--- src/rtl/ps2_verification.sv ---
// Switch-to-UART bring-up block. Each debounced button press sends the 8 slide
// switches once as an 8N1 frame (LSB first) so the host serial link can be checked.
module ps2_verification #(
  parameter int CLKS_PER_BIT    = 868,
  parameter int DEBOUNCE_CYCLES = 1_000_000
) (
  input  logic       clk_i,
  input  logic       reset_i,
  input  logic [7:0] sw_i,
  input  logic       btn_i,
  output logic       TX_serial
);

  localparam int BAUD_W = (CLKS_PER_BIT > 1) ? $clog2(CLKS_PER_BIT) : 1;
  localparam int DB_W   = $clog2(DEBOUNCE_CYCLES + 1);
  localparam int SYNC_STAGES = 2;

  localparam logic [BAUD_W-1:0] BAUD_LAST = BAUD_W'(CLKS_PER_BIT - 1);
  localparam logic [DB_W-1:0]   DB_LAST   = DB_W'(DEBOUNCE_CYCLES - 1);

  typedef enum logic [1:0] {
    IDLE,
    START,
    DATA,
    STOP
  } tx_state_e;

  // ---------------------------------------------------------------------------
  // Button conditioning: synchronizer shift register, debouncer, rising edge
  // ---------------------------------------------------------------------------
  logic [SYNC_STAGES-1:0] sync_pipe;
  logic                   btn_sync;
  logic                   btn_db;
  logic                   btn_db_q;
  logic [DB_W-1:0]        db_cnt;
  logic                   press;

  assign btn_sync = sync_pipe[SYNC_STAGES-1];

  always_ff @(posedge clk_i or posedge reset_i) begin
    if (reset_i) sync_pipe <= '0;
    else         sync_pipe <= {sync_pipe[SYNC_STAGES-2:0], btn_i};
  end

  // Counter only runs while the synchronized input disagrees with the
  // debounced level, so any bounce back to the old level restarts the wait.
  always_ff @(posedge clk_i or posedge reset_i) begin
    if (reset_i) begin
      btn_db <= 1'b0;
      db_cnt <= '0;
    end else if (btn_sync == btn_db) begin
      db_cnt <= '0;
    end else if (db_cnt == DB_LAST) begin
      btn_db <= btn_sync;
      db_cnt <= '0;
    end else begin
      db_cnt <= db_cnt + 1'b1;
    end
  end

  always_ff @(posedge clk_i or posedge reset_i) begin
    if (reset_i) btn_db_q <= 1'b0;
    else         btn_db_q <= btn_db;
  end

  assign press = btn_db & ~btn_db_q;

  // ---------------------------------------------------------------------------
  // UART transmitter
  // ---------------------------------------------------------------------------
  tx_state_e         state;
  logic [7:0]        shift;
  logic [2:0]        bit_cnt;
  logic [BAUD_W-1:0] baud_cnt;
  logic              baud_done;

  assign baud_done = (baud_cnt == BAUD_LAST);

  // TX_serial is loaded with the level of the state being entered, so the
  // line changes on the same edge as the state and every bit lasts exactly
  // CLKS_PER_BIT cycles. The async reset drives the line idle immediately.
  always_ff @(posedge clk_i or posedge reset_i) begin
    if (reset_i) begin
      state     <= IDLE;
      shift     <= '0;
      bit_cnt   <= '0;
      baud_cnt  <= '0;
      TX_serial <= 1'b1;
    end else begin
      case (state)
        IDLE: begin
          TX_serial <= 1'b1;
          if (press) begin
            shift     <= sw_i;
            bit_cnt   <= '0;
            baud_cnt  <= '0;
            TX_serial <= 1'b0;
            state     <= START;
          end
        end

        START: begin
          if (baud_done) begin
            baud_cnt  <= '0;
            TX_serial <= shift[0];
            state     <= DATA;
          end else begin
            baud_cnt <= baud_cnt + 1'b1;
          end
        end

        DATA: begin
          if (baud_done) begin
            baud_cnt <= '0;
            if (bit_cnt == 3'd7) begin
              TX_serial <= 1'b1;
              state     <= STOP;
            end else begin
              bit_cnt   <= bit_cnt + 1'b1;
              shift     <= {1'b0, shift[7:1]};
              TX_serial <= shift[1];
            end
          end else begin
            baud_cnt <= baud_cnt + 1'b1;
          end
        end

        STOP: begin
          // A press coinciding with this exit is deliberately not looked at.
          if (baud_done) begin
            baud_cnt <= '0;
            state    <= IDLE;
          end else begin
            baud_cnt <= baud_cnt + 1'b1;
          end
        end

        default: begin
          TX_serial <= 1'b1;
          baud_cnt  <= '0;
          state     <= IDLE;
        end
      endcase
    end
  end

endmodule

--- config.mk ---
export PLATFORM = asap7
export DESIGN_NAME = ps2_verification
export DESIGN_NICKNAME = d
export VERILOG_FILES = /design/src/rtl/ps2_verification.sv
export SDC_FILE = /design/constraint.sdc
export NUM_CORES = 1
export LEC_CHECK = 0
export ABC_AREA = 1
export BUFFER_PORTS_ARGS = -buffer_cell BUFx2_ASAP7_75t_R
export CAP_MARGIN = 20
export CORE_UTILIZATION = 46
export CORNER = TC
export CTS_BUF_LIST = BUFx16f_ASAP7_75t_R
export DETAILED_ROUTE_END_ITERATION = 12
export GPL_TIMING_DRIVEN = 0
export PLACE_DENSITY = 0.66
export SYNTH_ARGS = -nofsm -noshare
export SYNTH_HDL_FRONTEND = slang
export SYNTH_SLANG_ARGS = --single-unit
--- constraint.sdc ---
# times in ps, capacitances in fF
create_clock -name clk_i -period 270 [get_ports clk_i]
set_input_delay 54 -clock clk_i [delete_from_list [all_inputs] [get_ports clk_i]]
set_output_delay 54 -clock clk_i [all_outputs]
set_load 1 [all_outputs]
## After elaboration in Yosys (flattened, before gate mapping)

Cells that the tools add are included.

| cells by class | value |
|---|---|
| add/sub/neg operators | 3 |
| equality and inequality tests | 13 |
| mux-type cells | 24 |
| bitwise gates (word level) | 3 |
| reductions and logical operators | 8 |

Operators by type and width:

| cell | count |
|---|---|
| 2-to-1 mux 20 bit | 2 |
| 2-to-1 mux 8 bit | 3 |
| adder 20 x 1 -> 20 bit (second input constant) | 1 |
| equality test 20 bit (second input constant) | 1 |
| 2-to-1 mux 10 bit | 2 |
| one-hot mux 10 bit (2 select lines) | 1 |
| one-hot mux 8 bit (2 select lines) | 1 |
| inequality test 2 bit (second input constant) | 6 |
| adder 10 x 1 -> 10 bit (second input constant) | 1 |
| equality test 10 bit (second input constant) | 1 |
| 2-to-1 mux 2 bit | 5 |
| 2-to-1 mux 3 bit | 3 |
| one-hot mux 2 bit (4 select lines) | 1 |
| one-hot mux 3 bit (2 select lines) | 1 |
| AND reduction 5 bit | 1 |
| equality test 2 bit (second input constant) | 2 |
| 2-to-1 mux 1 bit | 4 |
| AND reduction 4 bit | 1 |
| adder 3 x 1 -> 3 bit (second input constant) | 1 |
| equality test 3 bit (second input constant) | 1 |
| one-hot mux 1 bit (3 select lines) | 1 |
| AND reduction 3 bit | 1 |
| nonzero test 3 bit | 1 |
| OR reduction 3 bit | 1 |
| 7 further kinds | 8 |

| storage, ports and cells | value |
|---|---|
| flip-flop bits (word level) | 48 |
| bits of input ports | 11 |
| output and inout bits | 1 |
| logic and storage cells | 60 |

## Longest topological paths before layout

Gate-level depths: netlist of run 1.

| logic depth | value |
|---|---|
| depth after elaboration | 4 |
| gate-level depth with buffers | 8 |
| mapped depth without buffers | 8 |

## Least setup slack after synthesis of run 1

No wires, ideal clock.

| timing | value |
|---|---|
| path type | register to register |
| start point | register baud_cnt[0] |
| end point | register shift[7] |
| setup time | 27.6 ps |
| data arrival time | 235.4 ps |
| required time | 242.4 ps |
| path slack | 7.0 ps |
| stages on the path, launching flop included | 7 |
| buffers on the path | 0 |
| period minus slack after synthesis | 263.0 ps |
| cells stage by stage | DFFASRHQNx1 -> NOR2x2 -> NAND3x2 -> NOR2x2 -> AOI21x1 -> NOR2x1 -> OAI21x1 |

| between the ends | value |
|---|---|
| word-level cells in the longest chain between the ends | 3 |

RTL lines:

| what | RTL line | source |
|---|---|---|
| start, declared | 74 | `logic [BAUD_W-1:0] baud_cnt;` |
| start signal, assigned | 108 | `baud_cnt <= baud_cnt + 1'b1;` |
| start signal, assigned | 124 | `baud_cnt <= baud_cnt + 1'b1;` |
| start signal, assigned | 134 | `baud_cnt <= baud_cnt + 1'b1;` |
| equality test 10 bit | 77 | `assign baud_done = (baud_cnt == BAUD_LAST);` |
| inequality test 2 bit (no source line) | -- |  |
| AND reduction 4 bit (no source line) | -- |  |
| end signal, assigned | 94 | `shift <= sw_i;` |
| end signal, assigned | 120 | `shift <= {1'b0, shift[7:1]};` |
| end, declared | 72 | `logic [7:0] shift;` |

No other way between the ends.
A chain may end at the register's enable or synchronous reset.

## Worst setup path in the final report of run 1

| timing | value |
|---|---|
| start point | register db_cnt[0] |
| end point | register db_cnt[14] |

| between the ends | value |
|---|---|
| word-level cells in the longest chain between the ends | 3 |
| elaborated cells between the ends (all ways) | 4 |
| those cells by class | 1 x add/sub; 1 x eq/ne; 2 x mux |

RTL lines:

| what | RTL line | source |
|---|---|---|
| start, declared | 35 | `logic [DB_W-1:0] db_cnt;` |
| start signal, assigned | 57 | `db_cnt <= db_cnt + 1'b1;` |
| adder 20 x 1 -> 20 bit / equality test 20 bit (equally long branches) | 57, 53 |  |
| 2-to-1 mux 20 bit * | 53 | `end else if (db_cnt == DB_LAST) begin` |
| 2-to-1 mux 20 bit * | 51 | `end else if (btn_sync == btn_db) begin` |

Every way passes the cells marked *; elsewhere a longest branch is shown, timed or not.

==> results of run 1 <==
-- per-stage QoR --
step	TNS, ps	cells	power, mW	hold WS, ps
global route	-3.60	478	0.383	13.3
detailed placement	-104	462	0.156	47.2
CTS	0	472	0.375	14.2
global placement	-128	461	0.154	47.3
floorplan	0	378	0.150	43.6
finish	0	478	0.373	15.3
-- cells in the mapped netlist --
master	number	area, um^2
AO32x1	3	0.350
NAND3x1	12	1.92
OAI22x1	4	0.583
NOR2x1	29	2.54
BUFx6f	2	0.292
AND2x4	1	0.146
AOI21x1	12	1.40
XNOR2x2	5	0.802
TIEHIx1	1	0.0437
INVx1	47	2.06
NAND3x2	2	0.583
AO21x1	17	1.49
OA21x2	2	0.204
AND2x2	10	0.875
BUFx2	5	0.365
AND4x1	2	0.204
BUFx4f	1	0.117
NOR3x1	3	0.481
BUFx3	2	0.175
XOR2x2	3	0.481
NAND2x2	1	0.146
OR4x1	1	0.102
OR3x1	5	0.437
INVx4	1	0.0875
AND3x1	33	2.89
OR2x2	1	0.0875
AO22x1	1	0.131
INVx2	5	0.292
DFFASRHQNx1	48	18.2
NOR2x2	8	1.17
NAND2x1	45	3.94
OAI21x1	19	2.22
-- layout make-up --
type	count	area, um^2	share of cell area
Buffer	10	0.948	0.0180
Clock buffer	5	1.60	0.0304
Clock inverter	3	0.233	0.00442
Inverter	53	2.45	0.0464
Multi-Input combinational cell	219	23.2	0.440
Sequential cell	48	18.2	0.345
Tap cell	72	2.10	0.0398
Tie cell	48	2.10	0.0398
Timing Repair Buffer	20	1.94	0.0367
-- registers in the layout, indices dropped and copies added, names as in the netlist --
name	cells
db_cnt	20
baud_cnt	10
shift	8
bit_cnt	3
state	2
sync_pipe	2
TX_serial	1
btn_db	1
btn_db_q	1
-- final timing paths --
kind                                end  slack (ps)
setup / recovery             db_cnt[14]          11
hold / removal             sync_pipe[0]          15
setup reg to reg             db_cnt[14]          11
hold reg to reg            sync_pipe[1]          47
max in group asynchronous        btn_db         148
min in group asynchronous    db_cnt[17]          40
-- metal layers --
layer	global-route usage	vias up	share of wire
M1	-	1156	-
M2	0.142	1636	0.38
M3	0.148	90	0.55
M4	0.0148	14	0.052
M5	0.0148	0	0.017
M6	0	0	0
M7	0	-	0
-- logic make-up after synthesis --
group | Yosys count
other | 1
flip-flops | 48
buffers and inverters | 63
AND/OR/NAND/NOR | 153
AO/OA/AOI/OAI | 58
XOR/XNOR | 8
-- worst max-delay path, stage by stage (launching register included) --
cell and delay (ps):
DFFASRHQNx1 66, NOR2x1 27, NAND2x1 29, NOR2x2 25, NAND2x2 25, INVx1 17, NAND2x1 20, NAND2x1 14
AOI21x1 12
-- power by group through the flow --
stage | clock network, mW | registers (mW) | logic (mW)
finish | 0.219 | 0.133 | 0.0211
floorplan | 0 | 0.136 | 0.0146
detailed placement | 0 | 0.136 | 0.0204
CTS | 0.222 | 0.133 | 0.0208
global placement | 0 | 0.136 | 0.0187
global route | 0.228 | 0.133 | 0.0227
-- repair_timing --
item,in CTS,in global routing
hold buffers,0,0
endpoints found under the setup margin,13,6
resized for setup,1,0
setup buffers,2,6
pin swaps,2,4
==> reports/qor.yml, run 1 <==
grt_pass1_wl_mm: 1.21
grt_overflow: 0
via_count: 2896
fin_area_um2: 52.8
cts_max_path_buffers: 2
initial_core_util: 0.469
p_switching_uw: 101
placed_area_um2: 50.1
clock_skew_ps: 2.76
place.gp.congestion: 0.518
m3_wirelength_um: 391
hpwlAfterDp_um: 530
crit_arrival_ps: 278
fillers: 545
synthToLayoutAreaGrowth_pct: 17.9
grt_max_degree: 26
cts_buffers: 5
synth_comb_area_leader: "simple AND/OR/NAND/NOR gates"
first_pass_iters: 3
yosysSeqAreaShare: 0.406
nets: 416
worstMarginPinSlew_ps: 124
routedWlPerCell_um: 1.50
pin_count: 12
synth_compound_area_frac: 0.142
min_path_cells: 1
layout_common_cells: "DFFASRHQNx1, TIEHIx1, INVx1"
path_class: "reg -> reg"
synth.distinct_cells: 32
antenna_cells: 0
worst_slack_ps: 11.1
clock_latency_ps: 41
power_switching_share: 0.272
drc: 0
dr_wl_m4_um: 37
core_um2: 95.5
synth_cells: 331
status: "finished clean"
die_x_um: 11.9
maxCapViolCount: 0
synth_fa_ha_area_frac: 0
io_buffers: 11
grt_pass1_vias: 2795
cts-htree-levels: 2
max_freq_mhz: 3860
internal_power_uw: 271
clk_pin_slew_ps: 12
rsz0062_at_grt: "yes"
crit_path_start: "db_cnt[0]"
ir_worst_vdd_uv: 3900
syn_area_um2: 44.8
syn_area_per_cell_um2: 0.135
cellLeakagePower_nw: 41.4
synth-simple-area-share: 0.346
finalSetupViolCount: 0
ant_nets: 0
die_height_um: 11.9
power_density_nw_per_um2: 7060
dieArea_um2: 141
cts_root_buffer: "BUFx16f"
post-place-ws_ps: -13.8
slew_headroom: 0.613
reg2reg_from: "db_cnt[0]"
hold_start: "btn_i"
routed_wl_um: 716
grt_use_total: 0.0663
wl_m2_um: 274
finalCritPeriodShare: 0.959
cp_max_fo: 6
crit_required_ps: 289
fp-row-count: 36
p_clk_frac: 0.587
drt_iter0_markers: 76
layout-drive-gt1-share: 0.195
drv_slew: 0
synth-xor-area-share: 0.0286
final_core_util: 0.553
viasPerCell: 6.06
endpoint_kind: "flop"
cts.sinks: 48
seqPwrFrac: 0.356
cts_tree: "done"
period_needed_ps: 259
ys.warnings.count: 1
ys_ff_latch: 48
r2r_cells: 8
combPwrFrac: 0.057
hold_violations: 0
cp-start-kind: "flop"
hp-class: "in -> reg"
Note: power is estimated with default switching activity, not from simulation.
==> inputs of run 2 (changes only) <==
CTS_BUF_LIST = BUFx4_ASAP7_75t_R BUFx8_ASAP7_75t_R   (was BUFx16f_ASAP7_75t_R)
PLACE_DENSITY = 0.63   (was 0.66)
clock period = 280 ps   (was 270 ps; I/O delays follow)
==> reports/qor.yml, run 2 (synthesis gave the netlist of run 1 again) <==
hold_start: "btn_i"
cts_max_path_buffers: 2  # unchanged
fillers: 546  # +0.18%
r2r_cells: 6  # -2
max_stage_delay_ps: 78  # +12 ps
fp-row-count: 36  # unchanged
cts.sinks: 48  # unchanged
nets: 415  # -0.24%
initial_core_util: 0.469  # unchanged
hpwlAfterDp_um: 524  # -1.1%
core_um2: 95.5  # unchanged
via_count: 2852  # -1.5%
crit_cells: 6  # -2
path_class: "reg -> reg"
antenna_cells: 0  # unchanged
grt_max_degree: 26  # unchanged
drc: 0  # unchanged
cp_max_fo: 6  # unchanged
path_cells: "NOR2x2 -> NAND2x1 -> NOR2x1 -> NAND2x1 -> XNOR2x2 -> OAI22x1"
cts_root_buffer: "BUFx4"
finalCritPeriodShare: 0.954  # -0.00484
status: "finished clean"
placed_cells: 462  # unchanged
hold_violations: 0  # unchanged
cts-htree-levels: 2  # unchanged
cellLeakagePower_nw: 39.0  # -5.8%
clock_latency_ps: 58  # +18 ps
viasPerCell: 5.98  # -1.3%
slew_headroom: 0.628  # +0.0146
ant_nets: 0  # unchanged
cts_resized: 0  # -1
layout-drive-gt1-share: 0.190  # -0.00446
grt_pass1_wl_mm: 1.21  # -0.41%
cp-start-kind: "flop"
path_buf_inv: 0  # -1
top_register: "db_cnt"
grt_overflow: 0  # unchanged
endpoint_kind: "flop"
final_cell_count_no_fill: 477  # -0.21%
drv_slew: 0  # unchanged
worstReg2RegEnd: "baud_cnt[7]"
hp-class: "in -> reg"
synthToLayoutAreaGrowth_pct: 15.2
cpMostUsedCell: "NAND2x1"
cp_top_family: "simple AND/OR/NAND/NOR gates"
min_delay_worst_endpoint: "sync_pipe[0]"
slowest_stage: "DFFASRHQNx1"
first_pass_iters: 3  # unchanged
m4_usage: 0.0142  # -0.000582
period_needed_ps: 267  # +8.23 ps
cts_tree: "done"
use_m3: 0.145  # -0.00289
layout_common_cells: "DFFASRHQNx1, TIEHIx1, INVx1"
reg2reg_from: "baud_cnt[0]"
crit_required_ps: 323  # +33 ps
ir_worst_vdd_uv: 3200  # -18%
worst-r2r-setup-slack_ps: 13  # +2 ps
maxCapViolCount: 0  # unchanged
clock_skew_ps: 3.67  # +0.904 ps
grt_busiest_layer: "M2"
finalSetupViolCount: 0  # unchanged
die_height_um: 11.9  # unchanged
pin_count: 12  # unchanged
drt_iter0_markers: 70  # -7.9%
dieArea_um2: 141  # unchanged
die_x_um: 11.9  # unchanged
post-place-ws_ps: -5.95  # +7.84 ps
m2_usage: 0.147  # +0.00504
io_buffers: 11  # unchanged
routedWlPerCell_um: 1.50  # about the same
min_path_cells: 2  # +1
grt_pass1_vias: 2744  # -1.8%
place.gp.congestion: 0.517  # -0.12%
worst_slack_ps: 12.8  # +1.77 ps
power_density_nw_per_um2: 5180  # -27%
worstMarginPinSlew_ps: 119  # -4.66 ps
grt_use_total: 0.0665  # +0.000249
clk_pin_slew_ps: 29  # +17 ps
max_freq_mhz: 3740  # -3.1%
routed_wl_um: 715  # -0.14%
cts_buffers: 5  # unchanged
reg_top3: "db_cnt x20, baud_cnt x10, shift x8"
largest_reg_flops: 20  # unchanged
rsz0062_at_grt: "no"
crit_arrival_ps: 310  # +32 ps
[run 2: final cells by class]
| type | instances | area [um^2] | share of cell area |
|---|---|---|---|
| inverter | 53 | 2.45 | 0.0475 |
| buffer | 10 | 0.948 | 0.0184 |
| timing repair buffer | 19 | 1.78 | 0.0345 |
| clock inverter | 1 | 0.0875 | 0.00169 |
| multi-input combinational | 219 | 23.2 | 0.449 |
| tie | 48 | 2.10 | 0.0407 |
| tap | 72 | 2.10 | 0.0407 |
| clock buffer | 7 | 0.787 | 0.0153 |
| sequential | 48 | 18.2 | 0.353 |
[run 2: repair_timing]
action / 4_1_cts / 5_1_grt
setup buffers: 1 / 5
hold buffers: 1 / 0
endpoints found under the hold margin: 1 / 0
endpoints found under the setup margin: 10 / 5
pin swaps: 1 / 1
[run 2: worst reg2reg max path, stage delays in order (launching register included)]
cell and delay (ps):
DFFASRHQNx1 78, NOR2x2 32, NAND2x1 31, NOR2x1 37, NAND2x1 22, XNOR2x2 38
OAI22x1 13
[run 2: power breakdown]
part | switching, mW | leakage, nW | internal, mW
clock network | 0.0674 | 1.06 | 0.0525
registers | 0.00112 | 7.46 | 0.125
logic | 0.0139 | 30.5 | 0.00709
total | 0.0824 | 39.0 | 0.185
[run 2: metal layers]
layer	routed length, um	up-vias	share of wire
M4	36	15	0.050
M7	0	-	0
M2	280	1602	0.39
M1	-	1154	-
M3	382	81	0.53
M6	0	0	0
M5	15	0	0.021
[run 2: stage by stage]
step / hold WS, ps / power, mW / setup TNS [ps] / area [um^2] / utilization
3_3_place_gp: 47.5 / 0.149 / -38.8 / 49.7 / 0.521
4_1_cts: 11.0 / 0.269 / 0 / 51.2 / 0.536
6_report: 11.9 / 0.267 / 0 / 51.6 / 0.540
3_5_place_dp: 47.3 / 0.150 / -10.6 / 50.1 / 0.524
2_1_floorplan: 45.6 / 0.145 / 0 / 46.8 / -
5_1_grt: 10.1 / 0.276 / 0 / 51.6 / 0.540
[run 2: how the worst max path moves through the flow]
stage	start	endpoint
after global routing	db_cnt[0]	db_cnt[14]
after CTS	baud_cnt[0]	baud_cnt[7]
after detailed placement	baud_cnt[0]	shift[7]
after floorplan	baud_cnt[0]	shift[7]
final	baud_cnt[0]	baud_cnt[7]
after global placement	reset_i	TX_serial
==> inputs of run 3 (changes only) <==
CORE_ASPECT_RATIO = 1.2   (was unset)
PLACE_DENSITY = 0.73   (was 0.63)
==> reports/qor.yml, run 3 (synthesis gave the netlist of run 1 again) <==
cts.sinks: 48  # unchanged
fillers: 528  # -3.3%
max_freq_mhz: 3720  # -0.61%
via_count: 2891  # +1.4%
place.gp.congestion: 0.536  # +3.7%
crit_required_ps: 319  # -4 ps
use_m3: 0.142  # -0.00310
cpMostUsedCell: "NAND2x1"
io_buffers: 11  # unchanged
period_needed_ps: 269  # +1.63 ps
drt_iter0_markers: 19  # -73%
top_register: "db_cnt"
reg2reg_from: "db_cnt[2]"
drv_slew: 0  # unchanged
post-place-ws_ps: -6.22  # -0.272 ps
layout-drive-gt1-share: 0.189  # -0.00154
path_cells: "NOR2x1 -> NAND2x1 -> NOR2x2 -> NAND2x2 -> INVx1 -> NAND2x1 -> NAND2x1 -> AOI21x1"
clock_skew_ps: 4.27  # +0.604 ps
cts_max_path_buffers: 2  # unchanged
worst_slack_ps: 11.2  # -1.63 ps
maxCapViolCount: 0  # unchanged
nets: 413  # -0.48%
grt_use_total: 0.0648  # -0.00178
ant_nets: 0  # unchanged
slew_headroom: 0.598  # -0.0293
cts-htree-levels: 2  # unchanged
multi_input_area_um2: 23.2  # +0.25%
drc: 0  # unchanged
max_stage_delay_ps: 74  # -4 ps
power_density_nw_per_um2: 5130  # -0.87%
dieArea_um2: 141  # +0.11%
m2_usage: 0.141  # -0.00669
worstMarginPinSlew_ps: 129  # +9.39 ps
routed_wl_um: 704  # -1.5%
crit_arrival_ps: 308  # -2 ps
cts_buffers: 5  # unchanged
cellLeakagePower_nw: 38.6  # -1.1%
fp-row-count: 39  # +8.3%
synthToLayoutAreaGrowth_pct: 15.2  # unchanged
largest_reg_flops: 20  # unchanged
status: "finished clean"
cp_max_fo: 7  # +1
ir_worst_vdd_uv: 2440  # -24%
reg_top3: "db_cnt x20, baud_cnt x10, shift x8"
hold_start: "btn_i"
worst-r2r-setup-slack_ps: 11  # -2 ps
grt_overflow: 0  # unchanged
crit_path_start: "db_cnt[2]"
viasPerCell: 6.01  # +0.52%
hp-class: "in -> reg"
routedWlPerCell_um: 1.46  # -2.4%
cts_tree: "done"
finalCritPeriodShare: 0.960  # +0.00581
seqCellArea_um2: 18.2  # unchanged
grt_pass1_wl_mm: 1.22  # +1.1%
min_path_cells: 2  # unchanged
finalSetupViolCount: 0  # unchanged
antenna_cells: 0  # unchanged
clock_latency_ps: 59  # about the same
slowest_stage: "DFFASRHQNx1"
endpoint_kind: "flop"
die_x_um: 11.0  # -7.2%
die_height_um: 12.8  # +7.9%
path_class: "reg -> reg"
grt_max_degree: 28  # +7.7%
rsz0062_at_grt: "yes"
hpwlAfterDp_um: 522  # -0.48%
fin_total_pwr_uw: 265  # -0.87%
m4_usage: 0.0139  # -0.000328
first_pass_iters: 4  # +1
cts_root_buffer: "BUFx4"
worstReg2RegEnd: "db_cnt[14]"
r2r_cells: 8  # +2
grt_pass1_vias: 2811  # +2.4%
pin_count: 12  # unchanged
grt_busiest_layer: "M3"
cp-start-kind: "flop"
initial_core_util: 0.475  # +0.00565
core_um2: 94.4  # -1.2%
finalSetupTns_ps: 0  # unchanged
layout_common_cells: "DFFASRHQNx1, TIEHIx1, INVx1"
clk_pin_slew_ps: 27  # -2 ps
min_delay_worst_endpoint: "sync_pipe[0]"
hold_violations: 0  # unchanged
-- run 3: cell count changes in the layout (fill, tap and decap cells not counted), sizes merged --
cell,delta
BUF,-2
-- run 3: what timing repair did --
action                                 in CTS  in global routing
resized for setup                           0                  1
setup buffers                               2                  2
pin swaps                                   1                  0
endpoints found under the hold margin       1                  0
hold buffers                                1                  0
setup endpoints to repair                   7                  5
-- run 3: worst max path at each step --
stage	to	slack, ps
after CTS	baud_cnt[7]	3
after global placement	TX_serial	-32
after floorplan	shift[7]	17
after detailed placement	shift[7]	-6
after global routing	db_cnt[17]	-0.04
final	db_cnt[14]	11
-- run 3: layout make-up --
cell class	count	area share
Tap cell	78	0.0441
Multi-Input combinational cell	219	0.450
Tie cell	48	0.0407
Buffer	10	0.0184
Sequential cell	48	0.353
Clock inverter	1	0.00169
Inverter	53	0.0475
Timing Repair Buffer	17	0.0299
Clock buffer	7	0.0153
-- run 3: critical path, delay by kind of cell (launching register included) --
family	cells	cell delay [ps]
and+or+nand+nor	6	143
DFF	1	74
AOI/OAI and AO/OA	1	12
buffers and inverters	1	18
-- run 3: through the flow --
| step | std cells | hold slack [ps] | instance area, um^2 | utilization |
|---|---|---|---|---|
| floorplan | 378 | 45.6 | 46.8 | - |
| global placement | 467 | 48.6 | 49.9 | 0.529 |
| detailed placement | 468 | 48.7 | 50.2 | 0.532 |
| CTS | 479 | 10.0 | 51.4 | 0.544 |
| global route | 481 | 7.82 | 51.6 | 0.547 |
| finish | 481 | 11.3 | 51.6 | 0.547 |
-- run 3: where the power goes --
part           leakage [nW]  internal (mW)  switching (mW)
clock                  1.06         0.0524          0.0661
sequential             7.46          0.125         0.00108
combinational          30.0        0.00632          0.0138
-- run 3: routing by layer --
metal  wire (um)  vias up
M7             0        -
M6             0        0
M5            13        0
M4            31       14
M3           387       78
M2           272     1649
M1             -     1150
